[config.mk]
export PLATFORM = ihp-sg13g2
export DESIGN_NAME = hqm_aw_elastic_buffer
export DESIGN_NICKNAME = d
export VERILOG_FILES = /design/src/rtl/hqm_AW_pkg.sv /design/src/rtl/hqm_aw_elastic_buffer.sv
export SDC_FILE = /design/constraint.sdc
export NUM_CORES = 1
export LEC_CHECK = 0
export ABC_AREA = 1
export BUFFER_PORTS_ARGS = -buffer_cell sg13g2_buf_4
export CORE_MARGIN = 35
export CORE_UTILIZATION = 39
export CTS_BUF_LIST = sg13g2_buf_4 sg13g2_buf_8
export DETAILED_ROUTE_END_ITERATION = 16
export GPL_TIMING_DRIVEN = 0
export PLACE_DENSITY = 0.69
export SETUP_SLACK_MARGIN = 0.4
export SKIP_CTS_REPAIR_TIMING = 1
export SLEW_MARGIN = 20
export SYNTH_ARGS = -nofsm -noshare
export SYNTH_HDL_FRONTEND = slang
export SYNTH_SLANG_ARGS = --single-unit
[constraint.sdc]
create_clock -name clk -period 0.99 [get_ports clk]
set_input_delay 0.0495 -clock clk [delete_from_list [all_inputs] [get_ports clk]]
set_output_delay 0.0495 -clock clk [all_outputs]
set_load 0.03 [all_outputs]
[src/rtl/hqm_AW_pkg.sv]
// Shared definitions for the hqm_AW buffer family (zero, single, double and
// elastic variants). Every variant uses the same status word layout.
package hqm_AW_pkg;

  // Status word layout: {occupancy[6:2], full[1], not_empty[0]}
  localparam int HQM_AW_STATUS_W       = 7;
  localparam int HQM_AW_STATUS_OCC_MSB = 6;
  localparam int HQM_AW_STATUS_OCC_LSB = 2;
  localparam int HQM_AW_STATUS_FULL    = 1;
  localparam int HQM_AW_STATUS_NEMPTY  = 0;
  localparam int HQM_AW_OCC_W          = HQM_AW_STATUS_OCC_MSB - HQM_AW_STATUS_OCC_LSB + 1;

  // Assemble a status word from its fields so all variants agree on bit positions.
  function automatic logic [HQM_AW_STATUS_W-1:0] hqm_aw_pack_status(
    input logic [HQM_AW_OCC_W-1:0] occ,
    input logic                    full,
    input logic                    not_empty
  );
    logic [HQM_AW_STATUS_W-1:0] s;
    s = '0;
    s[HQM_AW_STATUS_OCC_MSB:HQM_AW_STATUS_OCC_LSB] = occ;
    s[HQM_AW_STATUS_FULL]                          = full;
    s[HQM_AW_STATUS_NEMPTY]                        = not_empty;
    return s;
  endfunction

endpackage

[src/rtl/hqm_aw_elastic_buffer.sv]
// Valid/ready elastic buffer. DEPTH=0 is a wire-through; DEPTH>=1 is a
// circular flop-array FIFO whose handshake outputs come only from registered
// state, so it breaks the combinational ready and data paths.
module hqm_aw_elastic_buffer
  import hqm_AW_pkg::*;
#(
  parameter int WIDTH            = 32,
  parameter int DEPTH            = 2,
  parameter int NOT_EMPTY_AT_EOT = 0
) (
  input  logic                       clk,
  input  logic                       rst,
  input  logic                       flush,
  output logic [HQM_AW_STATUS_W-1:0] status,
  output logic                       in_ready,
  input  logic                       in_valid,
  input  logic [WIDTH-1:0]           in_data,
  input  logic                       out_ready,
  output logic                       out_valid,
  output logic [WIDTH-1:0]           out_data
);

  if (DEPTH == 0) begin : g_pass

    // No storage: the producer talks straight to the consumer.
    assign in_ready  = out_ready;
    assign out_valid = in_valid;
    assign out_data  = in_data;
    assign status    = hqm_aw_pack_status(HQM_AW_OCC_W'(out_ready), 1'b0, in_valid);

    // clk, rst and flush have nothing to act on in this configuration.
    logic w_unused_pass;
    assign w_unused_pass = &{1'b0, clk, rst, flush};

  end else begin : g_buf

    localparam int CNT_W = $clog2(DEPTH + 1);
    localparam int PTR_W = (DEPTH > 1) ? $clog2(DEPTH) : 1;
    localparam logic [CNT_W-1:0] CNT_MAX  = CNT_W'(DEPTH);
    localparam logic [PTR_W-1:0] PTR_LAST = PTR_W'(DEPTH - 1);

    logic [WIDTH-1:0] r_mem [DEPTH];
    logic [PTR_W-1:0] r_wptr;
    logic [PTR_W-1:0] r_rptr;
    logic [CNT_W-1:0] r_count;

    logic             w_full;
    logic             w_not_empty;
    logic             w_push;
    logic             w_pop;
    logic [PTR_W-1:0] w_wptr_inc;
    logic [PTR_W-1:0] w_rptr_inc;

    assign w_full      = (r_count == CNT_MAX);
    assign w_not_empty = (r_count != '0);
    assign w_push      = in_valid & ~w_full;
    assign w_pop       = w_not_empty & out_ready;

    // Explicit wrap compare so non-power-of-2 depths cycle through DEPTH slots.
    assign w_wptr_inc = (r_wptr == PTR_LAST) ? '0 : r_wptr + PTR_W'(1);
    assign w_rptr_inc = (r_rptr == PTR_LAST) ? '0 : r_rptr + PTR_W'(1);

    // Occupancy and pointers; reset beats flush, flush beats push/pop.
    always_ff @(posedge clk) begin
      if (rst || flush) begin
        r_count <= '0;
        r_wptr  <= '0;
        r_rptr  <= '0;
      end else begin
        if (w_push) begin
          r_wptr <= w_wptr_inc;
        end
        if (w_pop) begin
          r_rptr <= w_rptr_inc;
        end
        case ({w_push, w_pop})
          2'b10:   r_count <= r_count + CNT_W'(1);
          2'b01:   r_count <= r_count - CNT_W'(1);
          default: r_count <= r_count;
        endcase
      end
    end

    // Payload storage carries no reset; occupancy decides what is meaningful.
    always_ff @(posedge clk) begin
      if (!rst && !flush && w_push) begin
        r_mem[r_wptr] <= in_data;
      end
    end

    assign in_ready  = ~w_full;
    assign out_valid = w_not_empty;
    assign out_data  = r_mem[r_rptr];
    assign status    = hqm_aw_pack_status(HQM_AW_OCC_W'(r_count), w_full, w_not_empty);

`ifndef SYNTHESIS
    a_count_bound: assert property (@(posedge clk) disable iff (rst) (r_count <= CNT_MAX))
      else $error("hqm_aw_elastic_buffer: occupancy %0d exceeds depth %0d", r_count, DEPTH);

    // Leftover entries at end of simulation usually mean lost traffic.
    final begin
      if (NOT_EMPTY_AT_EOT == 0 && r_count != '0) begin
        $error("hqm_aw_elastic_buffer: %0d entries still held at end of test", r_count);
      end
    end
`endif

  end

`ifndef SYNTHESIS
  // A producer stalled by !in_ready must hold its beat unchanged; a flush
  // cycle releases it because the beat is discarded anyway.
  a_in_stable: assert property (@(posedge clk) disable iff (rst)
                                (in_valid && !in_ready && !flush) |=> (in_valid && $stable(in_data)))
    else $error("hqm_aw_elastic_buffer: input changed while stalled");
`endif

endmodule
[ihp-sg13g2_excerpts/config.mk]
# From ihp-sg13g2/config.mk (excerpt)
# The design's config.mk overrides what is set with ?=.
export DONT_USE_CELLS += \
sg13g2_lgcp_1 \
sg13g2_sighold \
sg13g2_slgcp_1 \
sg13g2_dfrbp_2
export IO_PLACER_V ?= Metal2
export IO_PLACER_H ?= Metal3
export CORE_MARGIN ?= 17.5
export PLACE_DENSITY ?= 0.65
export MIN_ROUTING_LAYER    ?= Metal2
export MAX_ROUTING_LAYER    ?= Metal5
[ihp-sg13g2_excerpts/tech.lef]
# From ihp-sg13g2/lef/sg13g2_tech.lef (excerpt)
LAYER Metal1
  TYPE ROUTING ;
  DIRECTION HORIZONTAL ;
  PITCH 0.42 ;
  WIDTH 0.16 ;
END Metal1
LAYER Metal2
  TYPE ROUTING ;
  DIRECTION VERTICAL ;
  PITCH 0.48 ;
  WIDTH 0.20 ;
END Metal2
LAYER Metal3
  TYPE ROUTING ;
  DIRECTION HORIZONTAL ;
  PITCH 0.42 ;
  WIDTH 0.20 ;
END Metal3
LAYER Metal4
  TYPE ROUTING ;
  DIRECTION VERTICAL ;
  PITCH 0.48 ;
  WIDTH 0.20 ;
END Metal4
LAYER Metal5
  TYPE ROUTING ;
  DIRECTION HORIZONTAL ;
  PITCH 0.42 ;
  WIDTH 0.20 ;
END Metal5
# From ihp-sg13g2/lef/sg13g2_stdcell.lef (excerpt)
SITE CoreSite
  CLASS CORE ;
  SIZE 0.48 BY 3.78 ;
END CoreSite
[ihp-sg13g2_excerpts/setRC.tcl]
# From ihp-sg13g2/setRC.tcl (excerpt)
# Resistance in kohm and capacitance in pF, per um of wire. Final timing uses extracted values instead.
set_layer_rc -layer Metal2 -resistance 2.53519E-03 -capacitance 1.69121E-04
set_layer_rc -layer Metal3 -resistance 1.54329E-03 -capacitance 1.82832E-04
set_layer_rc -layer Metal4 -resistance 6.31424E-04 -capacitance 1.66454E-04
set_layer_rc -layer Metal5 -resistance 6.84051E-04 -capacitance 8.57431E-05
set_wire_rc -signal -resistance 2.07259E-03 -capacitance 1.73072E-04
set_wire_rc -clock -resistance 2.48603E-03 -capacitance 1.44812E-04
[ihp-sg13g2_excerpts/cells.lib]
/* An excerpt, not the whole library; the values are those that the flow read. It holds, for a
   selection of cell families, the type with the most total area after synthesis. Some cells of the
   worst setup path after layout are included. Delay tables are given for some arcs of that path.
   Where several tables fit an arc's edges, the slowest sets its delay; tables that set no delay on
   this path are left out. Further tables are examples, with their first few index points only.
   Other cells, attributes and tables are omitted. */
/* ihp-sg13g2/lib/sg13g2_stdcell_typ_1p20V_25C.lib */
library (sg13g2_stdcell_typ_1p20V_25C) {
  delay_model : table_lookup;
  capacitive_load_unit (1,pf);
  leakage_power_unit : "1pW";
  time_unit : "1ns";
  voltage_unit : "1V";
  nom_temperature : 25;
  nom_voltage : 1.2;
  operating_conditions (sg13g2_stdcell_typ_1p20V_25C) {
    process : 1;
    temperature : 25;
    voltage : 1.2;
  }
  power_lut_template (POWER_7x7ds1) {
    variable_1 : input_transition_time;
    variable_2 : total_output_net_capacitance;
  }
  lu_table_template (TIMING_DELAY_7x7ds1) {
    variable_1 : input_net_transition;
    variable_2 : total_output_net_capacitance;
  }
  power_lut_template (passive_POWER_7x1ds1) {
    variable_1 : input_transition_time;
  }
  cell (sg13g2_buf_8) {
    area : 23.5872;
    pin (X) {
      direction : "output";
      function : "A";
      timing () {
        related_pin : "A";
        timing_sense : positive_unate;
        timing_type : combinational;
        cell_fall (TIMING_DELAY_7x7ds1) {
          index_1 ("0.0186, 0.0966, 0.174, 0.3294, 0.6408, 1.263, 2.5074");
          index_2 ("0.001, 0.1872, 0.312, 0.5184, 0.864, 1.44, 2.4");
          values ( \
            "0.0630408, 0.128584, 0.164302, 0.222447, 0.319423, 0.480942, 0.749679", \
            "0.100198, 0.166951, 0.202729, 0.260967, 0.357986, 0.519298, 0.787991", \
            "0.124937, 0.193854, 0.229647, 0.287936, 0.384826, 0.546217, 0.814808", \
            "0.160674, 0.234479, 0.270332, 0.328381, 0.425315, 0.58644, 0.855168", \
            "0.209615, 0.292884, 0.329405, 0.386781, 0.483137, 0.643491, 0.912004", \
            "0.270826, 0.368124, 0.405768, 0.465241, 0.5607, 0.720198, 0.98756", \
            "0.347584, 0.465706, 0.509064, 0.569767, 0.666411, 0.82741, 1.09411" \
          );
        }
      }
    }
    pin (A) {
      direction : "input";
      capacitance : 0.00856578;
    }
  }
  cell (sg13g2_dfrbpq_1) {
    area : 48.9888;
    cell_leakage_power : 510.516;
    pin (Q) {
      direction : "output";
      function : "IQ";
    }
    pin (CLK) {
      direction : "input";
      capacitance : 0.00276968;
      internal_power () {
        rise_power (passive_POWER_7x1ds1) {
          index_1 ("0.0186, 0.0966, 0.174");
          values ( \
            "0.0110468, 0.0106605, 0.0106869" \
          );
        }
      }
    }
    pin (D) {
      direction : "input";
      capacitance : 0.00141962;
    }
    pin (RESET_B) {
      direction : "input";
      capacitance : 0.00508666;
    }
    ff (IQ,IQN) {
      clear : "RESET_B'";
      clocked_on : "CLK";
      next_state : "D";
    }
  }
  cell (sg13g2_dfrbpq_2) {
    area : 50.8032;
    pin (Q) {
      direction : "output";
      function : "IQ";
      timing () {
        related_pin : "CLK";
        timing_sense : non_unate;
        timing_type : rising_edge;
        cell_rise (TIMING_DELAY_7x7ds1) {
          index_1 ("0.0186, 0.0966, 0.174, 0.3294, 0.6408, 1.263, 2.5074");
          index_2 ("0.001, 0.0468, 0.078, 0.1296, 0.216, 0.36, 0.6");
          values ( \
            "0.167479, 0.239245, 0.282804, 0.354412, 0.474129, 0.673521, 1.006", \
            "0.205028, 0.276785, 0.320311, 0.392013, 0.511729, 0.711206, 1.04357", \
            "0.230715, 0.302456, 0.345941, 0.417511, 0.537241, 0.736556, 1.0695", \
            "0.269105, 0.340814, 0.384362, 0.455974, 0.575667, 0.774967, 1.10725", \
            "0.3243, 0.396061, 0.439583, 0.511148, 0.630938, 0.830225, 1.16242", \
            "0.400433, 0.47233, 0.515871, 0.587529, 0.707205, 0.906748, 1.23883", \
            "0.502744, 0.575123, 0.618683, 0.690349, 0.810033, 1.00941, 1.34157" \
          );
        }
      }
    }
    pin (CLK) {
      direction : "input";
      capacitance : 0.00277906;
    }
    pin (D) {
      direction : "input";
      capacitance : 0.00142328;
    }
    pin (RESET_B) {
      direction : "input";
      capacitance : 0.00513072;
    }
    ff (IQ,IQN) {
      clear : "RESET_B'";
      clocked_on : "CLK";
      next_state : "D";
    }
  }
  cell (sg13g2_mux2_1) {
    area : 18.144;
    cell_leakage_power : 246.339;
    pin (X) {
      direction : "output";
      function : "(!S*A0)+(S*A1)";
    }
    pin (A0) {
      direction : "input";
      capacitance : 0.00278055;
    }
    pin (A1) {
      direction : "input";
      capacitance : 0.00288461;
    }
    pin (S) {
      direction : "input";
      capacitance : 0.00505031;
    }
  }
  cell (sg13g2_mux2_2) {
    area : 19.9584;
    pin (X) {
      direction : "output";
      function : "(!S*A0)+(S*A1)";
      timing () {
        related_pin : "S";
        timing_sense : negative_unate;
        timing_type : combinational;
        when : "(A0 * !A1)";
        cell_fall (TIMING_DELAY_7x7ds1) {
          index_1 ("0.0186, 0.0966, 0.174, 0.3294, 0.6408, 1.263, 2.5074");
          index_2 ("0.001, 0.0468, 0.078, 0.1296, 0.216, 0.36, 0.6");
          values ( \
            "0.15996, 0.238554, 0.27659, 0.335951, 0.43254, 0.592519, 0.858846", \
            "0.193317, 0.272163, 0.310003, 0.369416, 0.466192, 0.626262, 0.892759", \
            "0.214624, 0.293276, 0.331283, 0.390525, 0.48729, 0.647503, 0.913652", \
            "0.245266, 0.323874, 0.36169, 0.42102, 0.517797, 0.677954, 0.944068", \
            "0.28999, 0.36845, 0.406695, 0.465923, 0.56268, 0.722743, 0.98889", \
            "0.352524, 0.431608, 0.469421, 0.528779, 0.62552, 0.785975, 1.05203", \
            "0.437078, 0.517357, 0.555379, 0.61486, 0.71183, 0.872073, 1.13843" \
          );
        }
      }
    }
    pin (A0) {
      direction : "input";
      capacitance : 0.00277208;
    }
    pin (A1) {
      direction : "input";
      capacitance : 0.00287527;
    }
    pin (S) {
      direction : "input";
      capacitance : 0.00504218;
    }
  }
  cell (sg13g2_nand2_1) {
    area : 7.2576;
    cell_leakage_power : 81.2456;
    pin (Y) {
      direction : "output";
      function : "!(A*B)";
    }
    pin (A) {
      direction : "input";
      capacitance : 0.00288593;
    }
    pin (B) {
      direction : "input";
      capacitance : 0.00297812;
    }
  }
  cell (sg13g2_o21ai_1) {
    area : 9.072;
    cell_leakage_power : 126.64;
    pin (Y) {
      direction : "output";
      function : "!((A1+A2)*B1)";
      internal_power () {
        related_pin : "B1";
        rise_power (POWER_7x7ds1) {
          index_1 ("0.0186, 0.0966, 0.174");
          index_2 ("0.001, 0.0234");
          values ( \
            "0.00172614, 0.00224959", \
            "0.00156982, 0.00200902", \
            "0.00172095, 0.00186158" \
          );
        }
      }
    }
    pin (A1) {
      direction : "input";
      capacitance : 0.00337155;
    }
    pin (A2) {
      direction : "input";
      capacitance : 0.0033406;
    }
    pin (B1) {
      direction : "input";
      capacitance : 0.00320963;
    }
  }
}
== Use of the excerpt's cells after synthesis ==
{| class="wikitable"
|+ Cells by type
! cell !! number !! area (um2)
|-
| dfrbpq_1 || 69 || 3380.2
|-
| o21ai_1 || 67 || 607.8
|-
| mux2_1 || 32 || 580.6
|-
| nand2_1 || 72 || 522.5
|-
| buf_8 || 10 || 235.9
|-
| types not in the excerpt (17) || 68 || 502.6
|-
| all cells || 318 || 5829.7
|}

== Cell delays on the worst setup path of the routed design ==
With extracted wires. A load is pins plus wire; the timer also models wire resistance, so a delay can differ from the table's value at that load.

* Kind: register -> output
* Clock arrival at the launching flip-flop: 0.3330 ns

{| class="wikitable"
|+ Arc by arc
! cell !! arc !! edge in and out !! wire delay to the input (ns) !! input slew (ns) !! load (pF) !! cell delay (ns) !! arrival at the output (ns)
|-
| dfrbpq_2 || CLK to Q || rise to rise || 0.0000 || 0.0345 || 0.0095 || 0.1884 || 0.5214
|-
| buf_8 || A to X || rise to rise || 0.0001 || 0.0338 || 0.0687 || 0.0888 || 0.6102
|-
| buf_16 || A to X || rise to rise || 0.0020 || 0.0465 || 0.0403 || 0.0771 || 0.6893
|-
| buf_16 || A to X || rise to rise || 0.0005 || 0.0248 || 0.0668 || 0.0713 || 0.7612
|-
| mux2_2 || S to X || rise to fall || 0.0023 || 0.0299 || 0.0109 || 0.1817 || 0.9452
|-
| buf_8 || A to X || fall to fall || 0.0001 || 0.0471 || 0.0384 || 0.0895 || 1.0348
|}

* Data arrival time: 1.0357 ns
* Data required time: 0.9405 ns
* Slack: -0.0952 ns

==> reports/qor.csv <==
metric,value,unit
status,"finished, violations left",
violations,"fanout limit, setup timing",
syn_area,5830,um^2
fin_crit_sh,1.10,
start_util,0.408,
grt-ovfl-total,0,
io_buffers,74,
setup_ws,-0.0952,ns
rsz0062_at_grt,true,
path_clk_slew,0.03,ns
nWellTaps,0,
cts_buffer_depth,2,
cts_buffers,17,
syn_avg_cell_area,18.3,um^2
setup_violations,91,
crit_slowest_cell,dfrbpq_2,
grt_pass1_vias,2644,
grt_start_max_net_pins,17,
cp_cell_sequence,"buf_8, buf_16, buf_16, mux2_2, buf_8",
crit_fanout,8,
ir_drop,0.00741,V
leakagePower,363,nW
yosysWarnings,1,
fin_crit,1.09,ns
hold_violations,0,
power,8.43,mW
drive_above_1_share,0.369,
drv_cap,0,
yosysTopAreaCell,dfrbpq_1,
seq_area_frac_synth,0.580,
finClkSkew,0.00663,ns
worst_pin_slew,0.194,ns
whs_path_depth,4,
ys_seq_elements,69,
fin_area,10600,um^2
drt_iter0_drc,96,
die_area,37000,um^2
antenna_found_initial,0,
path_buf_inv,4,
grt_usage,0.0476,
worstPathRequired,0.94,ns
cpLargestDelayFamily,buffers and inverters,
reg2reg_from,g_buf.r_count[0]$_SDFFE_PP0P_,
ff2ff_setup_slack,-0.06,ns
syn_inst,318,
rows,31,
finalWirelength,14500,um
r2r_cells,10,
synth_top_area_share,0.580,
cts_root_buffer,buf_4,
drv_fanout,1,
clock_sinks,69,
routabilityCongestion,0.534,
slowest_delay,0.19,ns
num_vias,2773,
drt-wirelength-per-cell,25.1,um
synth_area_leaders,"dfrbpq_1 58%, o21ai_1 10%, mux2_1 10%",
clk_latency,0.34,ns
die_h,192,um
die_w,192,um
drtPass1Iterations,4,
core_region_area,14300,um^2
final_nets,602,
htree_levels,4,
ios,78,
num_antenna_cells,0,
placed_cells,479,
holdPathEnd,g_buf.r_count[1]$_SDFFE_PP0P_,
synth_cell_types,22,
power_density,799,nW/um^2
drc_errors,0,
critical_path_arrival,1.04,ns
min_path_type,in -> reg,
max_slew_margin,0.922,
end_kind,output port,
finalHoldWorstSlack,0.0230,ns
final_antenna_net_count,0,
cts_tree,built,
area_delta_synth_final,81.0,%
stdcell_count,578,
hpwl,10300,um
slew_viol_final,0,
post_dp_cell_area,7800,um^2
dp_slack,-0.527,ns
final_util,0.739,
start_kind,register,
fmax,921,MHz
worstHoldStart,out_ready,
vias_per_cell,4.80,
path_class,reg -> out,
setup_tns,-4.52,ns
regToRegEndpoint,g_buf.r_mem[0][27]$_DFFE_PP_,
grt_pass1_wl,18800,um
-- worst reg2reg max path: stages, from the launching register on --
cell and delay (ns):
dfrbpq_2 0.21, inv_4 0.04, nand2_2 0.05, nand2_2 0.08, inv_4 0.06, nand2_2 0.07, buf_8 0.10, buf_16 0.08
buf_16 0.08, buf_16 0.07, o21ai_1 0.09
-- synthesized netlist by cell type --
library cell	n
nand2_1	72
dfrbpq_1	69
o21ai_1	67
inv_1	35
mux2_1	32
buf_8	10
buf_1	6
buf_2	4
nor2_1	4
buf_4	3
nand2_2	3
a21oi_1	2
nand3_1	2
inv_2	1
inv_4	1
nand2b_2	1
nor2_2	1
nor2b_1	1
nor3_1	1
tiehi	1
tielo	1
xnor2_1	1
-- kinds of logic (layout without fill, tap and decap cells) --
| kind of cell | after synthesis | in the layout | share of synthesized area |
|---|---|---|---|
| muxes | 32 | 32 | 0.0996 |
| xor gates and xnor gates | 1 | 1 | 0.00249 |
| DFF | 69 | 69 | 0.580 |
| other | 2 | 72 | 0.00249 |
| buffers and inverters | 60 | 250 | 0.0974 |
| AOI/OAI and AO/OA | 69 | 69 | 0.107 |
| and+or+nand+nor | 85 | 85 | 0.111 |
-- where the power goes --
group	switching, mW	internal, mW
Clock	0.824	1.26
Sequential	0.179	4.43
Combinational	0.722	1.01
-- area by class of cell --
type	count	area, um^2
Sequential cell	69	3390
Clock inverter	15	81.6
Multi-Input combinational cell	187	2030
Clock buffer	17	392
Inverter	37	216
Tie cell	72	523
Buffer	23	767
Fill cell	580	3730
Timing Repair Buffer	158	3150
-- worst max path at each step --
stage | to | slack [ns] | cells past startpoint
floorplan | g_buf.r_mem[0][11]$_DFFE_PP_ | 0.05 | 8
global route | out_data[3] | -0.17 | 5
finish | out_data[7] | -0.1 | 5
global placement | g_buf.r_mem[1][19]$_DFFE_PP_ | 0.08 | 8
CTS | g_buf.r_mem[1][22]$_DFFE_PP_ | -0.55 | 11
detailed placement | g_buf.r_mem[1][22]$_DFFE_PP_ | -0.53 | 11
-- registers in the layout, indices dropped and copies added (netlist names), named ones only --
| signal | flops |
|---|---|
| g_buf.r_count | 2 |
| g_buf.r_mem | 64 |
| g_buf.r_rptr | 1 |
| g_buf.r_wptr | 1 |
-- placed cells by master (no fill, tap or decap), drive strengths merged, types with 3 or more instances in the layout --
master and instances:
mux2 32, buf 164, nand2 75, o21ai 67, nor2 5, dfrbpq 69
dlygate4sd3 34, inv 52, tiehi 69, tielo 3
-- per-layer routing --
layer	GRT usage	vias up	routed length (um)
Metal5	0	-	0
Metal4	0	0	112
Metal3	0.0778	26	6100
Metal2	0.117	1223	8310
Metal1	-	1524	-
Power figures use the tool's default switching activity.
